--- config.mk ---
export PLATFORM = ihp-sg13g2
export DESIGN_NAME = rv_instr_encoder_flat
export DESIGN_NICKNAME = d
export VERILOG_FILES = /design/src/rtl/rv_instr_encoder_if.sv /design/src/rtl/rv_instr_encoder.sv /design/src/flat_wrapper.sv
export SDC_FILE = /design/constraint.sdc
export NUM_CORES = 1
export LEC_CHECK = 0
export BUFFER_PORTS_ARGS = -buffer_cell sg13g2_buf_2
export CORE_UTILIZATION = 48
export CTS_CLUSTER_SIZE = 8
export DETAILED_ROUTE_END_ITERATION = 10
export PLACE_DENSITY = 0.9
export SLEW_MARGIN = 20
export SYNTH_ARGS = -nofsm -noshare
export SYNTH_HDL_FRONTEND = slang
export SYNTH_SLANG_ARGS = --single-unit
--- constraint.sdc ---
create_clock -name clk -period 1.3 [get_ports clk]
set_input_delay 0.065 -clock clk [delete_from_list [all_inputs] [get_ports clk]]
set_output_delay 0.065 -clock clk [all_outputs]
set_load 0.05 [all_outputs]
--- src/rtl/rv_instr_encoder_if.sv ---
// Field-level instruction beat channel from the program-load source to the encoder.
interface rv_instr_encoder_if;
  logic               in_valid;
  logic               in_ready;
  logic [2:0]         in_class;
  logic [3:0]         in_control;
  logic [4:0]         in_rd;
  logic [4:0]         in_rs1;
  logic [4:0]         in_rs2;
  logic signed [31:0] in_imm;
  logic               in_last;

  modport master (
    output in_valid, in_class, in_control, in_rd, in_rs1, in_rs2, in_imm, in_last,
    input  in_ready
  );

  modport slave (
    input  in_valid, in_class, in_control, in_rd, in_rs1, in_rs2, in_imm, in_last,
    output in_ready
  );
endinterface

--- src/rtl/rv_instr_encoder.sv ---
// RV32I instruction encoder: packs field-level beats into 32-bit words and writes
// them to consecutive IMEM words through a registered write port.
module rv_instr_encoder #(
  parameter int ADDR_W    = 10,
  parameter int BASE_ADDR = 0,
  parameter int DEPTH     = 1024
) (
  input  logic                clk,
  input  logic                rst,
  input  logic                start,
  rv_instr_encoder_if.slave   in_if,
  output logic                imem_we,
  output logic [ADDR_W-1:0]   imem_addr,
  output logic [31:0]         imem_wdata,
  output logic                busy,
  output logic                done,
  output logic                err,
  output logic [1:0]          err_code,
  output logic [ADDR_W:0]     count
);

  typedef enum logic [2:0] {S_IDLE, S_LOAD, S_DRAIN, S_DONE, S_ERROR} state_t;

  typedef struct packed {
    logic [1:0]  code;
    logic [31:0] word;
  } enc_t;

  localparam logic [6:0] OP_R      = 7'b0110011;
  localparam logic [6:0] OP_I      = 7'b0010011;
  localparam logic [6:0] OP_LOAD   = 7'b0000011;
  localparam logic [6:0] OP_STORE  = 7'b0100011;
  localparam logic [6:0] OP_BRANCH = 7'b1100011;
  localparam logic [6:0] OP_JAL    = 7'b1101111;
  localparam logic [6:0] OP_JALR   = 7'b1100111;
  localparam logic [6:0] F7_ALT    = 7'b0100000;

  localparam logic [ADDR_W-1:0] BASE     = ADDR_W'(BASE_ADDR);
  localparam logic [ADDR_W:0]   LAST_CNT = (ADDR_W+1)'(DEPTH - 1);

  function automatic logic [2:0] alu_f3(input logic [3:0] ctl);
    case (ctl)
      4'd2:       alu_f3 = 3'b111;
      4'd3:       alu_f3 = 3'b110;
      4'd4:       alu_f3 = 3'b100;
      4'd5:       alu_f3 = 3'b001;
      4'd6, 4'd7: alu_f3 = 3'b101;
      4'd8:       alu_f3 = 3'b011;
      4'd9:       alu_f3 = 3'b010;
      default:    alu_f3 = 3'b000;
    endcase
  endfunction

  // BEQ/BNE map to 000/001, the remaining four conditions sit at 100..111.
  function automatic logic [2:0] br_f3(input logic [3:0] ctl);
    br_f3 = (ctl < 4'd2) ? {2'b00, ctl[0]} : (ctl[2:0] + 3'd2);
  endfunction

  // True when v is representable as a signed value of the given bit width.
  function automatic logic fits(input logic signed [31:0] v, input int bits);
    logic signed [31:0] t;
    t = v >>> (bits - 1);
    fits = (t == '0) || (t == '1);
  endfunction

  function automatic enc_t encode(input logic [2:0] cls, input logic [3:0] ctl,
                                  input logic [4:0] rd, input logic [4:0] rs1,
                                  input logic [4:0] rs2, input logic signed [31:0] imm);
    enc_t e;
    e.code = 2'd0;
    e.word = '0;
    case (cls)
      3'd0: begin
        if (ctl > 4'd9) e.code = 2'd1;
        else e.word = {((ctl == 4'd1) || (ctl == 4'd7)) ? F7_ALT : 7'b0,
                       rs2, rs1, alu_f3(ctl), rd, OP_R};
      end
      3'd1: begin
        if ((ctl > 4'd9) || (ctl == 4'd1)) e.code = 2'd1;
        else if (ctl inside {4'd5, 4'd6, 4'd7}) begin
          if (imm[31:5] != '0) e.code = 2'd2;
          else e.word = {(ctl == 4'd7) ? F7_ALT : 7'b0, imm[4:0], rs1, alu_f3(ctl), rd, OP_I};
        end
        else if (!fits(imm, 12)) e.code = 2'd2;
        else e.word = {imm[11:0], rs1, alu_f3(ctl), rd, OP_I};
      end
      3'd2: begin
        if (ctl[3] || (ctl[2:0] inside {3'b011, 3'b110, 3'b111})) e.code = 2'd1;
        else if (!fits(imm, 12)) e.code = 2'd2;
        else e.word = {imm[11:0], rs1, ctl[2:0], rd, OP_LOAD};
      end
      3'd3: begin
        if (ctl > 4'd2) e.code = 2'd1;
        else if (!fits(imm, 12)) e.code = 2'd2;
        else e.word = {imm[11:5], rs2, rs1, ctl[2:0], imm[4:0], OP_STORE};
      end
      3'd4: begin
        if (ctl > 4'd5) e.code = 2'd1;
        else if (!fits(imm, 13) || imm[0]) e.code = 2'd2;
        else e.word = {imm[12], imm[10:5], rs2, rs1, br_f3(ctl), imm[4:1], imm[11], OP_BRANCH};
      end
      3'd5: begin
        if (!fits(imm, 21) || imm[0]) e.code = 2'd2;
        else e.word = {imm[20], imm[10:1], imm[11], imm[19:12], rd, OP_JAL};
      end
      3'd6: begin
        if (!fits(imm, 12)) e.code = 2'd2;
        else e.word = {imm[11:0], rs1, 3'b000, rd, OP_JALR};
      end
      default: e.code = 2'd1;
    endcase
    return e;
  endfunction

  state_t              state_q, state_d;
  logic                imem_we_q, imem_we_d;
  logic [ADDR_W-1:0]   imem_addr_q, imem_addr_d;
  logic [31:0]         imem_wdata_q, imem_wdata_d;
  logic                busy_q, busy_d;
  logic                done_q, done_d;
  logic                err_q, err_d;
  logic [1:0]          err_code_q, err_code_d;
  logic [ADDR_W:0]     count_q, count_d;
  logic                in_ready_w;
  logic                accept;
  enc_t                enc;

  assign in_ready_w     = (state_q == S_LOAD) && !start;
  assign accept         = in_if.in_valid && in_ready_w;
  assign in_if.in_ready = in_ready_w;

  always_comb begin
    enc          = encode(in_if.in_class, in_if.in_control, in_if.in_rd,
                          in_if.in_rs1, in_if.in_rs2, in_if.in_imm);
    state_d      = state_q;
    imem_we_d    = 1'b0;
    imem_addr_d  = imem_addr_q;
    imem_wdata_d = imem_wdata_q;
    done_d       = done_q;
    err_d        = err_q;
    err_code_d   = err_code_q;
    count_d      = count_q;
    if (start) begin
      state_d    = S_LOAD;
      count_d    = '0;
      err_d      = 1'b0;
      err_code_d = 2'd0;
      done_d     = 1'b0;
    end else begin
      case (state_q)
        S_LOAD: begin
          if (accept) begin
            if (enc.code != 2'd0) begin
              state_d    = S_ERROR;
              err_d      = 1'b1;
              err_code_d = enc.code;
            end else begin
              imem_we_d    = 1'b1;
              imem_addr_d  = BASE + count_q[ADDR_W-1:0];
              imem_wdata_d = enc.word;
              count_d      = count_q + 1'b1;
              if (in_if.in_last) state_d = S_DRAIN;
              else if (count_q == LAST_CNT) begin
                // Capacity exhausted with more program to come: keep the word, flag overflow.
                state_d    = S_ERROR;
                err_d      = 1'b1;
                err_code_d = 2'd3;
              end
            end
          end
        end
        S_DRAIN: begin
          state_d = S_DONE;
          done_d  = 1'b1;
        end
        default: ;
      endcase
    end
    busy_d = (state_d == S_LOAD) || (state_d == S_DRAIN);
  end

  always_ff @(posedge clk or posedge rst) begin
    if (rst) begin
      state_q      <= S_IDLE;
      imem_we_q    <= 1'b0;
      imem_addr_q  <= BASE;
      imem_wdata_q <= '0;
      busy_q       <= 1'b0;
      done_q       <= 1'b0;
      err_q        <= 1'b0;
      err_code_q   <= 2'd0;
      count_q      <= '0;
    end else begin
      state_q      <= state_d;
      imem_we_q    <= imem_we_d;
      imem_addr_q  <= imem_addr_d;
      imem_wdata_q <= imem_wdata_d;
      busy_q       <= busy_d;
      done_q       <= done_d;
      err_q        <= err_d;
      err_code_q   <= err_code_d;
      count_q      <= count_d;
    end
  end

  assign imem_we    = imem_we_q;
  assign imem_addr  = imem_addr_q;
  assign imem_wdata = imem_wdata_q;
  assign busy       = busy_q;
  assign done       = done_q;
  assign err        = err_q;
  assign err_code   = err_code_q;
  assign count      = count_q;

endmodule
--- src/flat_wrapper.sv ---
// flat-port wrapper written by rule: the top's interface ports become plain ports
module rv_instr_encoder_flat 
#(
  parameter int ADDR_W    = 10,
  parameter int BASE_ADDR = 0,
  parameter int DEPTH     = 1024
)
  (clk, rst, start, imem_we, imem_addr, imem_wdata, busy, done, err, err_code, count, in_if_in_valid, in_if_in_class, in_if_in_control, in_if_in_rd, in_if_in_rs1, in_if_in_rs2, in_if_in_imm, in_if_in_last, in_if_in_ready);
  rv_instr_encoder_if in_if_i ();
  input  logic clk;
  input  logic rst;
  input  logic start;
  output logic imem_we;
  output logic [ADDR_W-1:0] imem_addr;
  output logic [31:0] imem_wdata;
  output logic busy;
  output logic done;
  output logic err;
  output logic [1:0] err_code;
  output logic [ADDR_W:0] count;
  input wire logic [$bits(in_if_i.in_valid)-1:0] in_if_in_valid;
  input wire logic [$bits(in_if_i.in_class)-1:0] in_if_in_class;
  input wire logic [$bits(in_if_i.in_control)-1:0] in_if_in_control;
  input wire logic [$bits(in_if_i.in_rd)-1:0] in_if_in_rd;
  input wire logic [$bits(in_if_i.in_rs1)-1:0] in_if_in_rs1;
  input wire logic [$bits(in_if_i.in_rs2)-1:0] in_if_in_rs2;
  input wire logic [$bits(in_if_i.in_imm)-1:0] in_if_in_imm;
  input wire logic [$bits(in_if_i.in_last)-1:0] in_if_in_last;
  output wire logic [$bits(in_if_i.in_ready)-1:0] in_if_in_ready;
  assign in_if_i.in_valid = in_if_in_valid;
  assign in_if_i.in_class = in_if_in_class;
  assign in_if_i.in_control = in_if_in_control;
  assign in_if_i.in_rd = in_if_in_rd;
  assign in_if_i.in_rs1 = in_if_in_rs1;
  assign in_if_i.in_rs2 = in_if_in_rs2;
  assign in_if_i.in_imm = in_if_in_imm;
  assign in_if_i.in_last = in_if_in_last;
  assign in_if_in_ready = in_if_i.in_ready;
  rv_instr_encoder #(.ADDR_W(ADDR_W), .BASE_ADDR(BASE_ADDR), .DEPTH(DEPTH)) u_core (.clk(clk), .rst(rst), .start(start), .in_if(in_if_i), .imem_we(imem_we), .imem_addr(imem_addr), .imem_wdata(imem_wdata), .busy(busy), .done(done), .err(err), .err_code(err_code), .count(count));
endmodule
# Word level (Yosys, flattened, before mapping)

Memory sizes are Yosys's and may differ from the RTL's.
Index checks and enable logic that the tools add are counted.

$mul: 0
Reduce and logical (&&, ||, !) cells: 29
$lt $le $gt $ge: 4
Equality and inequality tests: 23
Bitwise logic cells: 2
Divide/modulo/power cells: 0
Add/subtract/negate cells: 2
Mux-type cells: 55
Shift-type cells: 0

Operators by type and width:

| kind                    | number |
|---|---|
| $mux W32                | 12 |
| $pmux W32 S7            | 1 |
| $eq A32 B32 Y1 const B  | 3 |
| $logic_not A32 Y1       | 3 |
| $mux W11                | 4 |
| $mux W34                | 1 |
| $mux W2                 | 14 |
| $reduce_bool A27 Y1     | 1 |
| $mux W3                 | 6 |
| $eq A3 B2 Y1 const B    | 5 |
| $eq A3 B3 Y1 const B    | 5 |
| $pmux W2 S7             | 1 |
| $mux W1                 | 13 |
| $eq A4 B3 Y1 const B    | 3 |
| $mux W6                 | 2 |
| $add A11 B1 Y11 const B | 1 |
| $eq A11 B10 Y1 const B  | 1 |
| $eq A3 B1 Y1 const B    | 3 |
| $logic_or A1 B1 Y1      | 9 |
| $reduce_bool A3 Y1      | 3 |
| $reduce_and A4 Y1       | 2 |
| $reduce_bool A2 Y1      | 4 |
| $pmux W3 S2             | 1 |
| $eq A4 B1 Y1 const B    | 1 |
| other kinds (12)        | 16 |

Latch bits: 0
Memories kept: 3
Bits of input ports: 59
Output and inout bits: 60
Bits in registers: 62
Bits in read-only memories: 144
Bits in writable memories: 0

Memories:

| name             | depth | bits a word | rd ports | clocked after memory_dff | wr ports | RTL line               | source |
|---|---|---|---|---|---|---|---|
| (name not given) | 16    | 3           | 1        | 0                        | 0        | rv_instr_encoder.sv:42 | `case (ctl)` |
| (name not given) | 16    | 3           | 1        | 0                        | 0        | rv_instr_encoder.sv:42 |  |
| (name not given) | 16    | 3           | 1        | 0                        | 0        | rv_instr_encoder.sv:42 |  |

# Logic depth before layout (Yosys ltp)

Gate-level depths: netlist (run 1).

Depth in word-level cells: 14
Gate-level depth with buffers: 12
Depth with buffers taken out: 7

# Worst setup path after synthesis (run 1)

OpenSTA, ideal clock, no wires.

Path kind: flip-flop to flip-flop
From: reg u_core.state_q[0]
To: reg u_core.count_q[6], in the netlist u_core.count[6]
Path slack: -765 ps
Stages on the path, launching flop included: 12
Clock period less this slack: 2065 ps
Data arrival time: 1944 ps
Cells stage by stage: dfrbpq_1 -> inv_1 -> nor4_1 -> and2_1 -> buf_1 -> nand3_1 -> or4_1 -> buf_4 -> buf_8 -> buf_8 -> o21ai_1 -> nand2b_1

Cells in the longest elaborated chain, start to end: 5

RTL lines:

| what                                | RTL line                | source |
|---|---|---|
| start, declared                     | rv_instr_encoder.sv:115 | `state_t state_q, state_d;` |
| start signal, assigned              | rv_instr_encoder.sv:194 | `state_q <= state_d;` |
| $eq A3 B1 Y1                        | rv_instr_encoder.sv:128 | `assign in_ready_w = (state_q == S_LOAD) && !start;` |
| $logic_and A1 B1 Y1                 | rv_instr_encoder.sv:128 |  |
| named net in_if_in_ready            | flat_wrapper.sv:29      | `output wire logic [$bits(in_if_i.in_ready)-1:0] in_if_in_ready;` |
| $logic_and A1 B1 Y1                 | rv_instr_encoder.sv:129 | `assign accept = in_if.in_valid && in_ready_w;` |
| $reduce_bool A2 Y1 (no source line) | -                       |  |
| $reduce_and A3 Y1 (no source line)  | -                       |  |
| end signal, assigned                | rv_instr_encoder.sv:202 | `count_q <= count_d;` |
| end, declared                       | rv_instr_encoder.sv:123 | `logic [ADDR_W:0] count_q, count_d;` |

The timed path passes the listed nets, and every way through them passes these cells.
A chain may end at the register's enable or synchronous reset.

# Final worst setup path (run 1)

From: reg u_core.state_q[1]
To: reg u_core.count_q[5], in the netlist u_core.count[5]

Cells in the longest elaborated chain, start to end: 5

RTL lines:

| what                                   | RTL line |
|---|---|
| $eq A3 B1 Y1 (*)                       | rv_instr_encoder.sv:128, rv_instr_encoder.sv:150 |
| $logic_and A1 B1 Y1                    | rv_instr_encoder.sv:128 |
| $logic_and A1 B1 Y1                    | rv_instr_encoder.sv:129 |
| $reduce_bool A2 Y1 (no source line)    | - |
| $reduce_and A3 Y1 (no source line) (*) | - |

Every way passes the cells marked *; elsewhere a longest branch is shown, timed or not.

==> results of run 1 <==
[cells in the mapped netlist (2+ instances only)]
cell type  count  area, um^2
dfrbpq_1      61        2990
o21ai_1       50         454
nand2_1       37         269
a21oi_1       33         299
inv_1         25         136
a22oi_1       22         239
buf_1         21         152
nor2_1        18         131
nand3_1       16         145
nand2b_1      15         136
nand4_1       15         163
mux2_1        14         254
nor3_1        14         127
or3_1         14         178
a21o_1        10         127
nor4_1         9        98.0
and2_1         8        72.6
buf_4          7         102
a221oi_1       6        87.1
nor2b_1        5        45.4
and4_1         4        58.1
or2_1          4        36.3
and3_1         3        38.1
buf_2          3        27.2
buf_8          3        70.8
nand3b_1       3        38.1
nor4_2         3        65.3
or4_1          3        43.5
nor3_2         2        32.7
[metal layers]
| metal | share of wire | vias up | global-route usage | routed length (um) |
|---|---|---|---|---|
| Metal3 | 0.36 | 551 | 0.158 | 8390 |
| Metal2 | 0.44 | 2299 | 0.323 | 10400 |
| Metal1 | - | 2199 | - | - |
| Metal5 | 0.0057 | - | 0 | 134 |
| Metal4 | 0.19 | 27 | 0.0344 | 4530 |
[through the flow]
stage          utilization  hold WS [ns]  TNS [ns]
2_1_floorplan            -         0.169    -16.30
3_3_place_gp         0.651         0.243    -11.73
3_5_place_dp         0.651         0.248    -19.04
4_1_cts              0.743       0.00977     -4.06
5_1_grt              0.766        0.0236     -7.79
6_report             0.766        0.0483     -5.14
[worst max-delay path: stages (launching register included)]
cell and delay [ns]:
dfrbpq_2 0.19, nor4_2 0.15, and2_2 0.15, nand3_1 0.11
or4_1 0.23, buf_4 0.11, buf_8 0.09, buf_8 0.08
o21ai_1 0.14, a21oi_1 0.10
[cell usage in the layout, fill, tap and decap left out, types with 4 or more instances in the layout]
| master | n |
|---|---|
| buf_1 | 124 |
| buf_2 | 133 |
| a21oi_2 | 6 |
| nor4_2 | 8 |
| nand2_1 | 33 |
| dfrbpq_1 | 60 |
| nor2b_1 | 5 |
| nor3_2 | 5 |
| nor2_1 | 18 |
| nand3_1 | 16 |
| buf_4 | 4 |
| and2_1 | 7 |
| inv_1 | 26 |
| nand2b_1 | 15 |
| nand4_1 | 15 |
| a22oi_1 | 22 |
| a21o_1 | 10 |
| nand2_2 | 4 |
| a21oi_1 | 27 |
| buf_16 | 9 |
| dlygate4sd3_1 | 25 |
| or3_1 | 14 |
| a221oi_1 | 6 |
| or2_1 | 4 |
| nor4_1 | 4 |
| mux2_1 | 14 |
| nor3_1 | 11 |
| o21ai_1 | 50 |
| and4_1 | 4 |
| buf_8 | 31 |
[area by class of cell]
type | instances | area [um^2]
timing repair buffer | 309 | 3320
inverter | 26 | 151
multi-input combinational | 311 | 3300
fill | 503 | 3110
clock buffer | 17 | 392
sequential | 61 | 2990
clock inverter | 3 | 16.3
[flip-flops by register name (all words and copies together) (netlist names)]
name,count
u_core.busy,1
u_core.count,11
u_core.done,1
u_core.err,1
u_core.err_code,2
u_core.imem_addr,10
u_core.imem_wdata,31
u_core.imem_we,1
u_core.state_q,3
[repair_timing]
action	4_1_cts	5_1_grt
setup buffers	4	14
endpoints found under the setup margin	50	57
endpoints found under the hold margin	26	0
cloned	0	0
resized for setup	41	31
pin swaps	32	10
hold buffers	25	0
[worst max-delay path by stage]
stage          slack (ns)  cells past startpoint                    end
2_1_floorplan       -0.33                     11        u_core.count[6]
3_3_place_gp        -0.26                     11        u_core.count[3]
3_5_place_dp        -0.41                     10  u_core.imem_wdata[18]
4_1_cts             -0.12                      8        u_core.count[9]
5_1_grt             -0.23                      9        u_core.count[9]
6_report            -0.17                      9        u_core.count[5]
[where the power goes]
group | switching [W] | internal (W)
Clock | 0.000568 | 0.000934
Sequential | 0.0000916 | 0.00280
Combinational | 0.000771 | 0.000449
[cells by family (layout without fill, tap and decap cells)]
logic type | count (synthesis) | count (layout)
flip-flops | 61 | 61
AND/OR/NAND/NOR | 175 | 175
multiplexers | 14 | 14
XOR/XNOR | 1 | 1
buffers and inverters | 60 | 355
AO/OA/AOI/OAI | 121 | 121
==> out/metrics.cfg, run 1 <==
[logic_synthesis]
synth_compound_area_frac=0.181
synth_cells=432
synth_comb_area_leader=simple AND/OR/NAND/NOR gates
ys_ff_latch=61
synth_xor_area_frac=0.00218
syn_nets=491
yosys.area_share.simple=0.255
synth_area_um2=6660
synth.distinct_cells=33
synthFlopType=dfrbpq_1
synth.avg_cell_area_um2=15.4
yosysSeqAreaShare=0.449
synth_mux_area_frac=0.0381
synth_warnings=1

[setup_path]
endpoint_kind=register
rrSetupSlack_ns=-0.17
worstSetupPathType=reg -> reg
setup.worst_path.start=u_core.state_q[1]
cp.arrival_ns=1.68
cp.required_ns=1.51
cp-start-kind=register
r2r-start=u_core.state_q[1]
cp_max_fo=8
rr_worst_depth=9
r2r-end=u_core.count[5]

[run]
drv_cap=0

[detailed_routing]
drtPass1Iterations=5
via_count=5076
wl_per_cell_um=32.3
ant_nets=0
drt-total-wl_um=23500
drc_errors=0
drtIter0Drc=537
avgViaCountPerCell=6.98

[clock_tree]
numClockSinks=61
worst_skew_pair.late_latency_ns=0.34
cts.clk_slew.worst_paths_ns=0.04
htreeDepth=4
cts_tree=done
cts_made_buffers=17
cts_buffer_depth=2
root_buffer=buf_4

[timing]
max-slew-margin-rel=0.892
skew_ns=0.0120
rsz0062_at_grt=yes
setup_viol=52
fin_ws_ns=-0.167
hold_viol=0
max_freq_mhz=682
drv_fanout=1
finalCriticalPeriod_ns=1.47
tightest_slew_ns=0.271
drv_slew=0
finalCritPeriodShare=1.13

[die]
die_w_um=153
pin_count=119
start_util=0.502
die-area_um2=23400
tap_cells=0
die_h_um=153
floorplan.core_area_um2=13300
rows=30

[pwr]
power_density_nw_per_um2=552
finalPower_w=0.00562
p_leak_nw=296
ir_drop_uv=16700

[grt]
grt_usage=0.123
antenna_found_initial=0
overflow=0
grt_pass1_wl_um=32200
grt_pass1_vias=4573
grt_max_degree=17

[place]
preCtsSetupSlack_ns=-0.407
place_inst=669
place.gp.congestion=0.554
dpl-instance-area_um2=8640
dp_hpwl_um=14500
io_buffers=118

[cells_and_area]
nets=785
fin_area_um2=10200
area_growth_pct=52.6
antennaDiodeCount=0
layout-drive-gt1-share=0.286
fin_cells=727

[min_path]
min_path_cells=4
min_path_type=in -> reg
worstHoldStart=in_if_in_imm[15]
min_to=u_core.imem_wdata[15]

[run_status]
status=finished, violations left
violations=max-fanout violations, negative setup slack

(Power assumes the default switching activity.)
==> inputs of run 2 (changes only) <==
--- a/config.mk
+++ b/config.mk
@@ -6,10 +6,12 @@
 export NUM_CORES = 1
 export LEC_CHECK = 0
 export BUFFER_PORTS_ARGS = -buffer_cell sg13g2_buf_2
+export CORE_MARGIN = 30
 export CORE_UTILIZATION = 48
 export CTS_CLUSTER_SIZE = 8
 export DETAILED_ROUTE_END_ITERATION = 10
 export PLACE_DENSITY = 0.9
+export RECOVER_POWER = 25
 export SLEW_MARGIN = 20
 export SYNTH_ARGS = -nofsm -noshare
 export SYNTH_HDL_FRONTEND = slang
==> out/metrics.cfg, run 2 (synthesis gave the netlist of run 1 again) <==
[cells_and_area]
layout-drive-gt1-share=0.269  ; was 0.286
largest_reg_flops=31  ; unchanged
fin_cells=722  ; was 727
area_growth_pct=49.4  ; was 52.6%
fin_area_um2=9950  ; was 10,200 um^2
final_util=0.725  ; was 0.766
antennaDiodeCount=0  ; unchanged
nets=780  ; was 785
final_cell_mix=buf_1, buf_2, dfrbpq_1  ; was buf_2, buf_1, dfrbpq_1
final_common_cell=buf_1  ; was buf_2
fillers=575  ; was 503

[setup_path]
endpoint_kind=register  ; unchanged
cp.arrival_ns=1.67  ; was 1.68 ns
rr_worst_depth=9  ; unchanged
worstSetupPathType=reg -> reg  ; unchanged
r2r-end=u_core.count[4]  ; was u_core.count[5]
cp_max_fo=8  ; unchanged
r2r-start=u_core.state_q[0]  ; was u_core.state_q[1]
cp-start-kind=register  ; unchanged
cp.required_ns=1.50  ; was 1.51 ns
rrSetupSlack_ns=-0.18  ; was -0.17 ns

[die]
floorplan.core_area_um2=13700  ; was 13,300 um^2
pin_count=119  ; unchanged
die-area_um2=31600  ; was 23,400 um^2
die_w_um=178  ; was 153 um
die_h_um=178  ; was 153 um
start_util=0.485  ; was 0.502
rows=31  ; was 30
tap_cells=0  ; unchanged

[pwr]
power_switching_share=0.251  ; was 0.255
ir_drop_uv=13800  ; was 16,700 uV
p_sw_w=0.00140  ; was 0.00143 W
p_leak_nw=326  ; was 296 nW
intPower_w=0.00416  ; was 0.00419 W
power_density_nw_per_um2=559  ; was 552 nW/um^2
finalPower_w=0.00556  ; was 0.00562 W
p_clk_frac=0.266  ; was 0.267
seqPwrFrac=0.520  ; was 0.515
power_frac_comb=0.214  ; was 0.217

[timing]
max_freq_mhz=676  ; was 682 MHz
drv_fanout=1  ; unchanged
hold_viol=0  ; unchanged
fin_ws_ns=-0.179  ; was -0.167 ns
setup_viol=52  ; unchanged
tightest_slew_ns=0.325  ; was 0.271 ns
rsz0062_at_grt=yes  ; unchanged
finalCriticalPeriod_ns=1.48  ; was 1.47 ns
skew_ns=0.00367  ; was 0.0120 ns
drv_slew=0  ; unchanged
max-slew-margin-rel=0.870  ; was 0.892
finalCritPeriodShare=1.14  ; was 1.13

[place]
dp_hpwl_um=16000  ; was 14,500 um
place.gp.congestion=0.566  ; was 0.554
place_inst=669  ; unchanged
dpl-instance-area_um2=8690  ; was 8640 um^2
preCtsSetupSlack_ns=-0.332  ; was -0.407 ns
io_buffers=118  ; unchanged

[detailed_routing]
drt-total-wl_um=22800  ; was 23,500 um
wl_per_cell_um=31.6  ; was 32.3 um
drc_errors=0  ; unchanged
via_count=4830  ; was 5,076
drtPass1Iterations=4  ; was 5
ant_nets=0  ; unchanged
drtIter0Drc=447  ; was 537
avgViaCountPerCell=6.69  ; was 6.98

[clock_tree]
worst_skew_pair.late_latency_ns=0.32  ; was 0.34 ns
root_buffer=buf_4  ; unchanged
cts_buffer_depth=2  ; unchanged
cts_made_buffers=17  ; unchanged
cts_tree=done  ; unchanged
htreeDepth=4  ; unchanged
numClockSinks=61  ; unchanged
cts.clk_slew.worst_paths_ns=0.03  ; was 0.04 ns

[grt]
grt_usage=0.0903  ; was 0.123
overflow=0  ; unchanged
grt_max_degree=17  ; unchanged
antenna_found_initial=0  ; unchanged
grt_pass1_vias=4472  ; was 4,573
grt_pass1_wl_um=32100  ; was 32,200 um

[run_status]
status=finished, violations left  ; unchanged
violations=max-fanout violations, negative setup slack  ; unchanged

[min_path]
min_path_cells=3  ; was 4
min_path_type=in -> reg  ; unchanged
worstHoldStart=in_if_in_rs2[3]  ; was in_if_in_imm[15]
min_to=u_core.imem_wdata[23]  ; was u_core.imem_wdata[15]

[run]
drv_cap=0  ; unchanged

==> run 2: per-stage QoR <==
| step | hold slack, ns | setup TNS, ns |
|---|---|---|
| 2_1_floorplan | 0.169 | -16.30 |
| 3_3_place_gp | 0.246 | -11.11 |
| 3_5_place_dp | 0.247 | -15.86 |
| 5_1_grt | 0.0192 | -10.04 |
| 6_report | 0.0286 | -6.55 |
| 4_1_cts | 0.00308 | -1.65 |
==> run 2: layer usage <==
layer / routed length, um / vias up / global-route usage
Metal1: - / 2189 / -
Metal2: 11000 / 2222 / 0.234
Metal5: 22 / - / 0
Metal4: 3100 / 5 / 0.0183
Metal3: 8750 / 414 / 0.123
==> run 2: power groups by stage <==
stage	Clock [W]	Sequential, W	Combinational, W
2_1_floorplan	0	0.00320	0.000307
3_3_place_gp	0	0.00289	0.00101
3_5_place_dp	0	0.00290	0.00104
4_1_cts	0.00146	0.00287	0.00112
5_1_grt	0.00157	0.00290	0.00126
6_report	0.00148	0.00289	0.00119
==> run 2: area by class of cell <==
cell class              count  area [um^2]  area share
clock inverters             3         16.3     0.00164
multi-input cells         311         3300       0.332
flip-flops and latches     61         2990       0.300
repair buffers            304         3100       0.311
clock buffers              17          392      0.0394
inverters                  26          156      0.0157
==> run 2: worst max-delay path by stage <==
| stage | from | endpoint | cells after the start |
|---|---|---|---|
| floorplan | u_core.state_q[0] | u_core.count[6] | 11 |
| global placement | in_if_in_imm[12] | u_core.count[3] | 10 |
| detailed placement | in_if_in_imm[12] | u_core.imem_wdata[24] | 10 |
| CTS | u_core.state_q[1] | u_core.count[5] | 8 |
| global route | u_core.state_q[0] | u_core.count[2] | 9 |
| finish | u_core.state_q[0] | u_core.count[4] | 9 |
==> run 2: worst max-delay path: stages (launching register included) <==
cell,delay (ns)
dfrbpq_1,0.18
inv_2,0.04
nor4_2,0.17
and2_2,0.16
nand3_1,0.12
or4_1,0.23
buf_8,0.13
buf_8,0.09
o21ai_1,0.13
a21oi_2,0.10
==> run 2: timing repair <==
item / in CTS / in global routing
endpoints found under the setup margin: 46 / 56
hold buffers: 22 / 0
resized for setup: 28 / 26
endpoints found under the hold margin: 24 / 0
gates cloned: 0 / 0
setup buffers: 5 / 14
pin swaps: 22 / 25
==> inputs of run 3 (changes only) <==
--- a/config.mk
+++ b/config.mk
@@ -10,7 +10,7 @@
 export CORE_UTILIZATION = 48
 export CTS_CLUSTER_SIZE = 8
 export DETAILED_ROUTE_END_ITERATION = 10
-export PLACE_DENSITY = 0.9
+export PLACE_DENSITY = 0.8
 export RECOVER_POWER = 25
 export SLEW_MARGIN = 20
 export SYNTH_ARGS = -nofsm -noshare
==> out/metrics.cfg, run 3 (synthesis gave the netlist of run 1 again) <==
[setup_path]
cp-start-kind=register  ; unchanged
rrSetupSlack_ns=-0.05  ; was -0.18 ns
cp_max_fo=6  ; was 8
worstSetupPathType=reg -> reg  ; unchanged
path_cells=inv_2 -> nor4_2 -> and2_2 -> nand3_1 -> or4_1 -> buf_8 -> buf_8 -> or3_1 -> a21oi_2  ; was inv_2 -> nor4_2 -> and2_2 -> nand3_1 -> or4_1 -> buf_8 -> buf_8 -> o21ai_1 -> a21oi_2
cp.required_ns=1.50  ; about the same
cpPeakStageDelay_ns=0.21  ; was 0.23 ns
cp.arrival_ns=1.55  ; was 1.67 ns
critPathSlowestCell=or4_1  ; unchanged
crit_top_cell=buf_8  ; unchanged
endpoint_kind=register  ; unchanged

[grt]
antenna_found_initial=0  ; unchanged
overflow=0  ; unchanged
grt_pass1_vias=4297  ; was 4,472
grt_max_degree=17  ; unchanged
grt_usage=0.0842  ; was 0.0903
grt_pass1_wl_um=29700  ; was 32,100 um

[run]
drv_cap=0  ; unchanged

[min_path]
min_path_type=in -> reg  ; unchanged

[timing]
max-slew-margin-rel=0.883  ; was 0.870
rsz0062_at_grt=yes  ; unchanged
drv_fanout=1  ; unchanged
skew_ns=0.00527  ; was 0.00367 ns
setup_viol=35  ; was 52
tightest_slew_ns=0.293  ; was 0.325 ns
fin_ws_ns=-0.0483  ; was -0.179 ns
drv_slew=0  ; unchanged
hold_viol=0  ; unchanged
finalCriticalPeriod_ns=1.35  ; was 1.48 ns
finalCritPeriodShare=1.04  ; was 1.14
max_freq_mhz=742  ; was 676 MHz

[detailed_routing]
drtPass1Iterations=5  ; was 4
drc_errors=0  ; unchanged
wl_per_cell_um=29.0  ; was 31.6 um
drt-total-wl_um=20900  ; was 22,800 um
avgViaCountPerCell=6.34  ; was 6.69
via_count=4569  ; was 4,830
drtIter0Drc=376  ; was 447
ant_nets=0  ; unchanged

[place]
place.gp.congestion=0.545  ; was 0.566
dp_hpwl_um=15500  ; was 16,000 um
preCtsSetupSlack_ns=-0.270  ; was -0.332 ns
io_buffers=118  ; unchanged

[clock_tree]
htreeDepth=4  ; unchanged
cts_buffer_depth=2  ; unchanged
worst_skew_pair.late_latency_ns=0.33  ; was 0.32 ns
cts_made_buffers=17  ; unchanged
cts.clk_slew.worst_paths_ns=0.03  ; about the same
cts_tree=done  ; unchanged
root_buffer=buf_4  ; unchanged
numClockSinks=61  ; unchanged

[pwr]
power_density_nw_per_um2=558  ; was 559 nW/um^2
ir_drop_uv=8870  ; was 13,800 uV
p_leak_nw=322  ; was 326 nW

[cells_and_area]
final_common_cell=buf_2  ; was buf_1
nets=779  ; was 780
multi_input_area_um2=3260  ; was 3300 um^2
layout-drive-gt1-share=0.276  ; was 0.269
antennaDiodeCount=0  ; unchanged
final_cell_mix=buf_2, buf_1, dfrbpq_1  ; was buf_1, buf_2, dfrbpq_1
area_growth_pct=48.2  ; was 49.4%
largest_reg_flops=31  ; unchanged
fillers=626  ; was 575
seqCellArea_um2=2990  ; about the same
final_util=0.719  ; was 0.725

[die]
die_w_um=178  ; unchanged
floorplan.core_area_um2=13700  ; unchanged
tap_cells=0  ; unchanged
start_util=0.485  ; unchanged
die_h_um=178  ; unchanged
pin_count=119  ; unchanged
die-area_um2=31600  ; unchanged
rows=31  ; unchanged

[run_status]
violations=max-fanout violations, negative setup slack  ; unchanged
status=finished, violations left  ; unchanged

-- run 3: routing by layer --
| layer | up-vias | GRT usage | wire length (um) |
|---|---|---|---|
| Metal1 | 2178 | - | - |
| Metal2 | 2095 | 0.226 | 11000 |
| Metal3 | 292 | 0.118 | 8030 |
| Metal4 | 4 | 0.00539 | 1790 |
| Metal5 | - | 0 | 8 |
-- run 3: layout make-up --
type | count | area share
timing repair buffer | 303 | 0.310
clock inverter | 3 | 0.00165
sequential | 61 | 0.303
inverter | 26 | 0.0151
multi-input combinational | 311 | 0.330
clock buffer | 17 | 0.0397
-- run 3: repair_timing --
action	4_1_cts	5_1_grt
endpoints found under the setup margin	29	54
hold endpoints to repair	21	0
setup buffers	7	1
pin swaps	10	23
resized for setup	18	25
hold buffers	24	0
-- run 3: stage by stage --
| step | power, W | instance area, um^2 | hold WS [ns] | cells | TNS, ns |
|---|---|---|---|---|---|
| floorplan | 0.00351 | 6710 | 0.169 | 432 | -16.30 |
| global placement | 0.00390 | 8730 | 0.243 | 671 | -10.36 |
| detailed placement | 0.00393 | 8730 | 0.249 | 671 | -12.48 |
| CTS | 0.00546 | 9680 | 0.00252 | 722 | -0.621 |
| global route | 0.00568 | 9870 | 0.0101 | 721 | -4.89 |
| finish | 0.00551 | 9870 | 0.0182 | 721 | -0.791 |
-- run 3: path summary, 6_finish.rpt --
kind / from / end / depth (start not counted)
worst max-delay path: u_core.state_q[0] / u_core.count[10] / 9
worst min-delay path: in_if_in_imm[19] / u_core.imem_wdata[19] / 4
worst max register to register: u_core.state_q[0] / u_core.count[10] / 9
worst min register to register: u_core.imem_wdata[21] / u_core.imem_wdata[21] / 2
max in group asynchronous: rst / u_core.count[7] / 4
min in group asynchronous: rst / u_core.imem_addr[0] / 3
-- run 3: worst max-delay path: cells and delay by family (launching register included) --
family | cells | cell delay [ns]
and+or+nand+nor | 5 | 0.73
buffers and inverters | 3 | 0.23
DFF | 1 | 0.18
AOI/OAI and AO/OA | 1 | 0.08
-- run 3: where the power goes --
part           total, W  internal (W)  switching [W]
registers       0.00288       0.00280      0.0000729
logic           0.00117      0.000441       0.000726
clock network   0.00147      0.000932       0.000537
total           0.00551       0.00418        0.00134
